--- config.mk ---
export PLATFORM = asap7
export DESIGN_NAME = wb_master_arbiter
export DESIGN_NICKNAME = d
export VERILOG_FILES = /design/src/rtl/bus_pkg.sv /design/src/rtl/arb_rr2.sv /design/src/rtl/wb_master_arbiter.sv
export SDC_FILE = /design/constraint.sdc
export NUM_CORES = 1
export LEC_CHECK = 0
export BUFFER_PORTS_ARGS = -buffer_cell BUFx2_ASAP7_75t_R
export CAP_MARGIN = 20
export CORE_UTILIZATION = 48
export CORNER = TC
export DETAILED_ROUTE_END_ITERATION = 16
export GPL_TIMING_DRIVEN = 0
export PLACE_DENSITY = 0.82
export RECOVER_POWER = 25
export SYNTH_ARGS = -nofsm -noshare
export SYNTH_HDL_FRONTEND = slang
export SYNTH_SLANG_ARGS = --single-unit
--- constraint.sdc ---
# times in ps, capacitances in fF
create_clock -name i_clk -period 460 [get_ports i_clk]
set_input_delay 69 -clock i_clk [delete_from_list [all_inputs] [get_ports i_clk]]
set_output_delay 69 -clock i_clk [all_outputs]
set_load 2 [all_outputs]
--- src/rtl/bus_pkg.sv ---
// Shared bus definitions for the Wishbone master arbiter and its neighbours.
// Contents: arbiter state encoding, size-code constants, the data word returned on
// an error completion, and the system address map.
package bus_pkg;

    typedef enum logic {
        StIdle    = 1'b0,
        StWaitAck = 1'b1
    } arb_state_e;

    // Size codes carried on the *_sel lines
    localparam logic [2:0] SEL_B  = 3'b000;
    localparam logic [2:0] SEL_H  = 3'b001;
    localparam logic [2:0] SEL_W  = 3'b010;
    localparam logic [2:0] SEL_BU = 3'b100;
    localparam logic [2:0] SEL_HU = 3'b101;

    localparam logic [31:0] BUS_ERR_DATA = 32'hFFFF_FFFF;

    // Address map
    localparam logic [31:0] RAM_BASE = 32'h0000_0000;
    localparam logic [31:0] RAM_SIZE = 32'h0001_0000;
    localparam logic [31:0] IO_BASE  = 32'hFFFF_FFF0;

endpackage

--- src/rtl/arb_rr2.sv ---
// Combinational two-requester picker.
// Ports:
//   i_req[1:0]    - request lines (bit 0 = M0, bit 1 = M1)
//   i_last_grant  - index of the previous winner
//   i_rr_en       - 1: alternate on contention, 0: M0 always wins
//   o_grant       - index of the winner (0 when nobody requests)
module arb_rr2 (
    input  logic [1:0] i_req,
    input  logic       i_last_grant,
    input  logic       i_rr_en,
    output logic       o_grant
);

    always_comb begin
        case (i_req)
            2'b10:   o_grant = 1'b1;
            // On contention M1 only wins when alternating and M0 went last
            2'b11:   o_grant = i_rr_en & ~i_last_grant;
            default: o_grant = 1'b0;
        endcase
    end

endmodule

--- src/rtl/wb_master_arbiter.sv ---
// Two-master Wishbone arbiter: merges the data port (M0) and instruction-fetch port (M1)
// onto one bus master interface, one transaction outstanding at a time, with a bounded
// wait that completes hung transactions with an error.
// Ports:
//   i_clk, i_reset_n                 - clock, asynchronous active-low reset
//   i_mX_stb/we/addr/data/sel        - master X request
//   o_mX_data/ack/err/stall          - master X response
//   o_wb_stb/we/addr/data/sel        - bus request
//   i_wb_data/ack/stall              - bus response
module wb_master_arbiter
    import bus_pkg::*;
#(
    parameter int unsigned ROUND_ROBIN    = 1,
    parameter int unsigned TIMEOUT_CYCLES = 255
) (
    input  logic        i_clk,
    input  logic        i_reset_n,
    input  logic        i_m0_stb,
    input  logic        i_m0_we,
    input  logic [31:0] i_m0_addr,
    input  logic [31:0] i_m0_data,
    input  logic [2:0]  i_m0_sel,
    output logic [31:0] o_m0_data,
    output logic        o_m0_ack,
    output logic        o_m0_err,
    output logic        o_m0_stall,
    input  logic        i_m1_stb,
    input  logic        i_m1_we,
    input  logic [31:0] i_m1_addr,
    input  logic [31:0] i_m1_data,
    input  logic [2:0]  i_m1_sel,
    output logic [31:0] o_m1_data,
    output logic        o_m1_ack,
    output logic        o_m1_err,
    output logic        o_m1_stall,
    output logic        o_wb_stb,
    output logic        o_wb_we,
    output logic [31:0] o_wb_addr,
    output logic [31:0] o_wb_data,
    output logic [2:0]  o_wb_sel,
    input  logic [31:0] i_wb_data,
    input  logic        i_wb_ack,
    input  logic        i_wb_stall
);

    localparam int unsigned CNT_W = $clog2(TIMEOUT_CYCLES + 1);
    // The counter starts at 0 in the first WAIT_ACK cycle, so the last allowed
    // wait cycle is the one where it reads TIMEOUT_CYCLES-1.
    localparam logic [CNT_W-1:0] CNT_LAST = CNT_W'(TIMEOUT_CYCLES - 1);

    arb_state_e       r_state;
    logic             r_owner;
    logic             r_last_grant;
    logic             r_we;
    logic [31:0]      r_addr;
    logic [31:0]      r_data;
    logic [2:0]       r_sel;
    logic [CNT_W-1:0] r_cnt;

    logic w_grant;
    logic w_idle;
    logic w_wait;
    logic w_gnt_stb;
    logic w_accept;
    logic w_timeout;
    logic w_done_ok;
    logic w_done_err;
    logic w_tgt;

    arb_rr2 u_arb (
        .i_req        ({i_m1_stb, i_m0_stb}),
        .i_last_grant (r_last_grant),
        .i_rr_en      (ROUND_ROBIN != 0),
        .o_grant      (w_grant)
    );

    // Gating with i_reset_n makes outputs take reset values without a clock edge
    assign w_idle     = i_reset_n & (r_state == StIdle);
    assign w_wait     = i_reset_n & (r_state == StWaitAck);
    assign w_gnt_stb  = w_grant ? i_m1_stb : i_m0_stb;
    assign w_accept   = w_idle & w_gnt_stb & ~i_wb_stall;
    // Ack takes priority over a coinciding timeout
    assign w_timeout  = w_wait & ~i_wb_ack & (r_cnt == CNT_LAST);
    assign w_done_ok  = (w_accept | w_wait) & i_wb_ack;
    assign w_done_err = w_timeout;
    assign w_tgt      = w_idle ? w_grant : r_owner;

    always_comb begin
        o_wb_stb = w_idle & w_gnt_stb;
        if (w_idle) begin
            o_wb_we   = w_grant ? i_m1_we   : i_m0_we;
            o_wb_addr = w_grant ? i_m1_addr : i_m0_addr;
            o_wb_data = w_grant ? i_m1_data : i_m0_data;
            o_wb_sel  = w_grant ? i_m1_sel  : i_m0_sel;
        end else begin
            o_wb_we   = r_we;
            o_wb_addr = r_addr;
            o_wb_data = r_data;
            o_wb_sel  = r_sel;
        end
    end

    always_comb begin
        o_m0_ack   = (w_done_ok | w_done_err) & ~w_tgt;
        o_m1_ack   = (w_done_ok | w_done_err) & w_tgt;
        o_m0_err   = w_done_err & ~w_tgt;
        o_m1_err   = w_done_err & w_tgt;
        o_m0_data  = 32'h0;
        o_m1_data  = 32'h0;
        if (o_m0_ack) o_m0_data = w_done_err ? BUS_ERR_DATA : i_wb_data;
        if (o_m1_ack) o_m1_data = w_done_err ? BUS_ERR_DATA : i_wb_data;
        o_m0_stall = (w_idle & ~w_grant) ? i_wb_stall : 1'b1;
        o_m1_stall = (w_idle & w_grant)  ? i_wb_stall : 1'b1;
    end

    always_ff @(posedge i_clk or negedge i_reset_n) begin
        if (!i_reset_n) begin
            r_state      <= StIdle;
            r_owner      <= 1'b0;
            r_last_grant <= 1'b1;
            r_we         <= 1'b0;
            r_addr       <= 32'h0;
            r_data       <= 32'h0;
            r_sel        <= 3'b000;
            r_cnt        <= '0;
        end else begin
            case (r_state)
                StIdle: begin
                    if (w_accept) begin
                        r_owner      <= w_grant;
                        r_last_grant <= w_grant;
                        r_we         <= o_wb_we;
                        r_addr       <= o_wb_addr;
                        r_data       <= o_wb_data;
                        r_sel        <= o_wb_sel;
                        r_cnt        <= '0;
                        if (!i_wb_ack) r_state <= StWaitAck;
                    end
                end
                StWaitAck: begin
                    if (i_wb_ack || w_timeout) begin
                        r_state <= StIdle;
                    end else begin
                        r_cnt <= r_cnt + CNT_W'(1);
                    end
                end
                default: r_state <= StIdle;
            endcase
        end
    end

endmodule
==> run summary, run 1 <==
status: complete, no violations
GRT Residual Overflow: 0
via count: 7283
Synth async-reset ratio: 100%
FMAX: 2230 MHz
PD cells: 6470 nW/um2
M4 WL: 345 um
distinct cell type count after synthesis: 25
ratio of cells with drive above 1 in the final layout: 63.3%
clk_skew: 4.04 ps
Root Driver: BUFx4
num ports: 313
Worst-path clk slew: 25 ps
Worst R2R Path Depth: 7
CTS max path bufs: 2
Skew-Pair Late Insertion Delay: 64 ps
die height: 14.5 um
Yosys warnings: 1
H-tree levels: 3
first-pass GRT wire length: 3.43 mm
Least-Margin Pin Slew: 162 ps
Detailed Route WL: 2.25 mm
largest net degree at the start of global routing: 36
cell family with most CP delay: buffers and inverters
Static Leak: 89.8 nW
Syn Area/Cell: 0.138 um2
routed wl M3: 1.00 mm
Die Area: 210 um2
min-delay worst type: in2async
row cnt: 46
vias in the first global route: 6918
Max Cap Viol: 0
Worst Path Required: 391 ps
WL M2: 749 um
Nets: 1128
Initial Util: 48.4%
area grow syn2layout: 41.9%
R2R Setup Slk: 155 ps
Synth Cell Area: 75.1 um2
post-synthesis register bit count: 79
DRC: 0
CP bufs+invs: 4
Setup CP Type: reg2out
max incr delay on CP: 63 ps
ANT nets after route: 0
routed len/inst: 2.14 um
number of port buffers: 312
via-per-instance ratio: 6.93
Tot Pwr: 0.689 mW
HPWL after DPL: 1.82 mm
Total GRT Usage: 12.7%
Die Wd: 14.5 um
Crit Reg-Reg Endpoint: r_addr[14]
peak supply drop: 0.00198 V
CORE AREA: 155 um2
CP Launch Type: flip-flop
drt first pass iters: 4
Crit Reg-Reg Startpoint: r_state
CP max stage cell: DFFASRHQNx1
post-synthesis sequential area ratio: 39.9%
CTS tree: done
Max Transition Viols Final: 0
Syn Inst Count: 545
final setup violation count: 0
Tcrit/Tclk final: 97.5%
Final min period: 448 ps
Iter 0 DRT Violations: 162
fillers: 951
unrepaired setup endpoints after global routing: false
DP Cell Count: 1029
crit path DAT: 379 ps
Slew headroom: 49.3%
Clock Sink Count: 79
Final Instance Count excl. Fillers: 1051
top_reg_cell synth: DFFASRHQNx1
Worst setup EP type: output pin
ANT cells: 0
Hold Fails Final Rpt: 0
GP Congestion: 0.595
Inserted Clock Buffers: 9
critical-path cell list: BUFx6f > OR2x6 > BUFx12f > OR3x1 > NOR2x2 > OA21x2 > BUFx2 > OA21x2 > BUFx2
Worst Path Max Fanout: 10
==> layer usage <==
layer  up-vias  track usage (%)  part of all wire [%]
M1        2707                -                     -
M6           0                0                     0
M3         624             23.8                    44
M4         175             6.51                    15
M5           0             5.15                   6.9
M2        3777             27.2                    33
M7           -                0                     0
==> layout make-up <==
type,count,area [um2],area share [%]
Tie cell,79,3.46,3.24
Buffer,54,4.77,4.48
Timing Repair Buffer,320,23.6,22.2
Tap cell,92,2.68,2.52
Clock buffer,12,1.34,1.26
Inverter,80,3.50,3.29
Sequential cell,79,29.9,28.1
Multi-Input combinational cell,331,36.8,34.6
Clock inverter,4,0.350,0.329
==> report_power, final <==
part           switching (mW)  total, mW  internal [mW]
sequential             0.0154      0.235          0.219
clock                  0.0724      0.128         0.0561
combinational           0.149      0.325          0.177
total                   0.237      0.689          0.452
==> placed cells by master, fill, tap and decap left out, drive strengths merged <==
cell type  instances
OR3                8
AND3               3
AND2              72
XOR2               1
AOI21              1
OR2                1
OAI21              8
BUF              386
AO222             68
AO21              77
DFFASRHQN         79
OR4                7
OA21              70
TIEHI             79
AO32               2
INV               84
OA211              3
NOR2               7
NAND2              3
==> worst register-to-register path, stage delays in order, from the launching register on <==
cell and delay (ps):
DFFASRHQNx1 63, BUFx6f 25, NAND2x2 28, NOR2x1 39, BUFx3 38, BUFx2 37, AO222x2 48, AO21x1 23
==> Yosys cell counts (6+ instances only) <==
| cell | instances | area share [%] |
|---|---|---|
| OA21x2 | 70 | 9.5 |
| OR4x1 | 7 | 0.95 |
| DFFASRHQNx1 | 79 | 40 |
| AND2x2 | 70 | 8.2 |
| BUFx2 | 43 | 4.2 |
| OR3x1 | 8 | 0.93 |
| AO21x1 | 77 | 9.0 |
| AO222x2 | 68 | 16 |
| INVx1 | 80 | 4.7 |
| BUFx6f | 8 | 1.6 |
| OAI21x1 | 8 | 1.2 |
| NOR2x1 | 6 | 0.70 |
==> flip-flops by register name (all words and copies together), names as in the netlist <==
register,flops
r_last_grant,1
r_addr,32
r_cnt,8
r_state,1
r_owner,1
r_we,1
r_data,32
r_sel,3
==> repair_timing <==
action,in CTS,in global routing
resized for setup,1,1
setup buffers,0,4
endpoints found under the setup margin,10,72
endpoints found under the hold margin,0,4
pin swaps,0,2
hold buffers,0,2
==> stage by stage <==
step / utilization [%] / worst slack [ps] / hold slack (ps) / setup TNS, ps / instance area, um2
after floorplan: - / 104 / 42.3 / 0 / 78.5
after global placement: 67.1 / -125 / 60.2 / -15107 / 104
after detailed placement: 67.5 / 21.8 / 61.6 / 0 / 105
after CTS: 68.6 / 2.18 / 1.22 / 0 / 106
after global routing: 68.7 / 1.35 / 14.2 / 0 / 107
final: 68.7 / 11.6 / 17.6 / 0 / 107
==> cell families after synthesis <==
| family | count (synthesis) | synth area share (%) |
|---|---|---|
| compound gates | 229 | 36.5 |
| flops | 79 | 39.9 |
| buf+inv | 134 | 11.0 |
| xor+xnor | 1 | 0.214 |
| simple gates | 101 | 12.3 |
| other cells | 1 | 0.0583 |
==> worst max path at each step <==
stage	start	to	slack (ps)	cells past startpoint
after CTS	r_state	o_m0_data[30]	2	9
after global placement	i_reset_n	o_wb_addr[30]	-125	7
after detailed placement	i_reset_n	o_m1_data[7]	22	10
after floorplan	r_state	o_m0_data[22]	104	8
final	r_state	o_m1_data[7]	12	9
after global routing	r_state	o_m0_data[30]	1	10
Power figures use the tool's default switching activity.
==> run 2, diff against run 1 <==
--- a/config.mk
+++ b/config.mk
@@ -7,11 +7,14 @@
 export LEC_CHECK = 0
 export BUFFER_PORTS_ARGS = -buffer_cell BUFx2_ASAP7_75t_R
 export CAP_MARGIN = 20
-export CORE_UTILIZATION = 48
+export CELL_PAD_IN_SITES_DETAIL_PLACEMENT = 1
+export CELL_PAD_IN_SITES_GLOBAL_PLACEMENT = 1
+export CORE_MARGIN = 1
+export CORE_UTILIZATION = 35
 export CORNER = TC
 export DETAILED_ROUTE_END_ITERATION = 16
 export GPL_TIMING_DRIVEN = 0
-export PLACE_DENSITY = 0.82
+export PLACE_DENSITY = 0.8
 export RECOVER_POWER = 25
 export SYNTH_ARGS = -nofsm -noshare
 export SYNTH_HDL_FRONTEND = slang
==> run 2 against run 1 <==
Routed wire length grew 12%. Clock skew is essentially flat. Die area grew 32%. Register-to-register slack lost 7 ps. Count of clock-buffer cells in the layout is the same. Setup slack lost 1.6 ps. Clock power grew 7%. Hold slack lost 12 ps. Critical path type unchanged.
==> run summary, run 2 (synthesis gave the netlist of run 1 again) <==
M3 global-route usage: 19.5% (-4.2 points)
Setup CP Type: reg2out
min-delay worst type: in2async
ratio of cells with drive above 1 in the final layout: 63.7% (+0.44 points)
Slew headroom: 77.2% (+28 points)
setup ws final: 9.98 ps (-1.64 ps)
most frequent cells in the layout: BUFx2, INVx1, DFFASRHQNx1, TIEHIx1, AO21x1
pre-CTS setup slack: 25.2 ps (+3.43 ps)
Max Transition Viols Final: 0 (unchanged)
HPWL after DPL: 2.03 mm (+12%)
Die Wd: 16.6 um (+15%)
Total GRT Usage: 10.6% (-2.1 points)
grt peak-use layer: M2
num ports: 313 (unchanged)
row cnt: 53 (+15%)
Worst-path clk slew: 26 ps (about the same)
Worst R2R Path Depth: 8 (+1)
Static Leak: 94.0 nW (+4.6%)
vias in the first global route: 7119 (+2.9%)
Worst Path Max Fanout: 10 (unchanged)
Skew-Pair Late Insertion Delay: 65 ps (about the same)
Root Driver: BUFx4
Hold Fails Final Rpt: 0 (unchanged)
H-tree levels: 3 (unchanged)
GRT Residual Overflow: 0 (unchanged)
Final Instance Count excl. Fillers: 1074 (+2.2%)
unrepaired setup endpoints after global routing: true
final setup violation count: 0 (unchanged)
Tot Pwr: 0.702 mW (+2.0%)
Worst setup EP type: output pin
crit path DAT: 381 ps (+2 ps)
Detailed Route WL: 2.52 mm (+12%)
GR Util M2: 21.6% (-5.6 points)
Worst Path Required: 391 ps (about the same)
die height: 16.6 um (+15%)
DRC: 0 (unchanged)
largest net degree at the start of global routing: 42 (+17%)
via-per-instance ratio: 6.81 (-1.8%)
GP Congestion: 0.576 (-3.3%)
ANT cells: 0 (unchanged)
Inserted Clock Buffers: 9 (unchanged)
Critical Path Sink: o_m0_data[2]
M4 usage: 5.03% (-1.5 points)
biggest regs: r_addr x32, r_data x32, r_cnt x8
Clock Sink Count: 79 (unchanged)
FMAX: 2220 MHz (-0.36%)
Least-Margin Pin Slew: 72.9 ps (-89.2 ps)
CTS tree: done
ANT nets after route: 0 (unchanged)
CORE AREA: 209 um2 (+35%)
PD cells: 6450 nW/um2 (-0.18%)
DP Cell Count: 1043 (+1.4%)
status: complete, no violations
CP Launch Type: flip-flop
Final min period: 450 ps (+1.64 ps)
number of port buffers: 312 (unchanged)
Max Cap Viol: 0 (unchanged)
CTS max path bufs: 2 (unchanged)
crit path from: r_state
Initial Util: 36.0% (-12 points)
Nets: 1137 (+0.80%)
commonest non-fill, non-tap cell in the layout: BUFx2
via count: 7311 (+0.38%)
Crit Reg-Reg Endpoint: r_addr[30]
drt first pass iters: 4 (unchanged)
Iter 0 DRT Violations: 165 (+1.9%)
peak supply drop: 0.00173 V (-13%)
first-pass GRT wire length: 3.74 mm (+9.0%)
area grow syn2layout: 45.0%
Crit Reg-Reg Startpoint: r_state
Die Area: 277 um2 (+32%)
R2R Setup Slk: 148 ps (-7 ps)
clk_skew: 4.05 ps (+0.0112 ps)
routed len/inst: 2.35 um (+9.6%)
Tcrit/Tclk final: 97.8% (+0.36 points)
## run 2: timing repair
action,CTS,global route
hold endpoints to repair,4,0
gates resized for setup,3,23
setup buffers,2,11
pin swaps,1,3
gates cloned,0,2
setup endpoints to repair,49,78
hold buffers,1,0
## run 2: stage by stage
| step | hold slack [ps] | TNS (ps) | util (%) | cell area, um2 |
|---|---|---|---|---|
| finish | 5.87 | 0 | 52.2 | 109 |
| floorplan | 42.3 | 0 | - | 78.5 |
| detailed placement | 59.8 | 0 | 50.4 | 105 |
| CTS | 4.04 | 0 | 51.4 | 107 |
| global placement | 59.2 | -17997 | 50.0 | 104 |
| global route | 0.326 | -33.7 | 52.2 | 109 |
## run 2: power breakdown
group	switching, mW	leakage (nW)	internal, mW
Sequential	0.0153	12.6	0.219
Clock	0.0741	2.22	0.0627
Combinational	0.151	79.2	0.180
Total	0.240	94.0	0.462
## run 2: critical path, stage by stage, from the launching register on
cell,delay (ps)
DFFASRHQNx1,63
BUFx6f,25
OR2x6,27
BUFx12f,19
OR3x1,38
NOR2x2,22
OA211x2,33
BUFx6f,20
BUFx6f,21
OA21x2,22
BUFx2,22
## run 2: area by class of cell
| cell class | count | area, um2 |
|---|---|---|
| timing repair buffer | 330 | 25.3 |
| inverter | 80 | 3.50 |
| tie | 79 | 3.46 |
| multi-input combinational | 331 | 36.9 |
| sequential | 79 | 29.9 |
| fill | 1580 | 99.8 |
| tap | 106 | 3.09 |
| clock inverter | 4 | 0.321 |
| clock buffer | 12 | 1.47 |
| buffer | 53 | 4.83 |
## run 2: how the worst min path moves through the flow
stage / start / end / slack [ps]
3_5_place_dp: r_last_grant / r_last_grant / 60
2_1_floorplan: i_reset_n / r_last_grant / 42
4_1_cts: i_reset_n / r_data[15] / 4
6_report: i_reset_n / r_data[15] / 6
3_3_place_gp: r_last_grant / r_last_grant / 59
5_1_grt: i_reset_n / r_data[15] / 0.3
## run 2: per-layer routing
layer / vias up / routed length, um
M7: - / 0
M6: 0 / 0
M5: 2 / 250
M4: 243 / 278
M3: 521 / 1130
M2: 3820 / 863
M1: 2725 / -
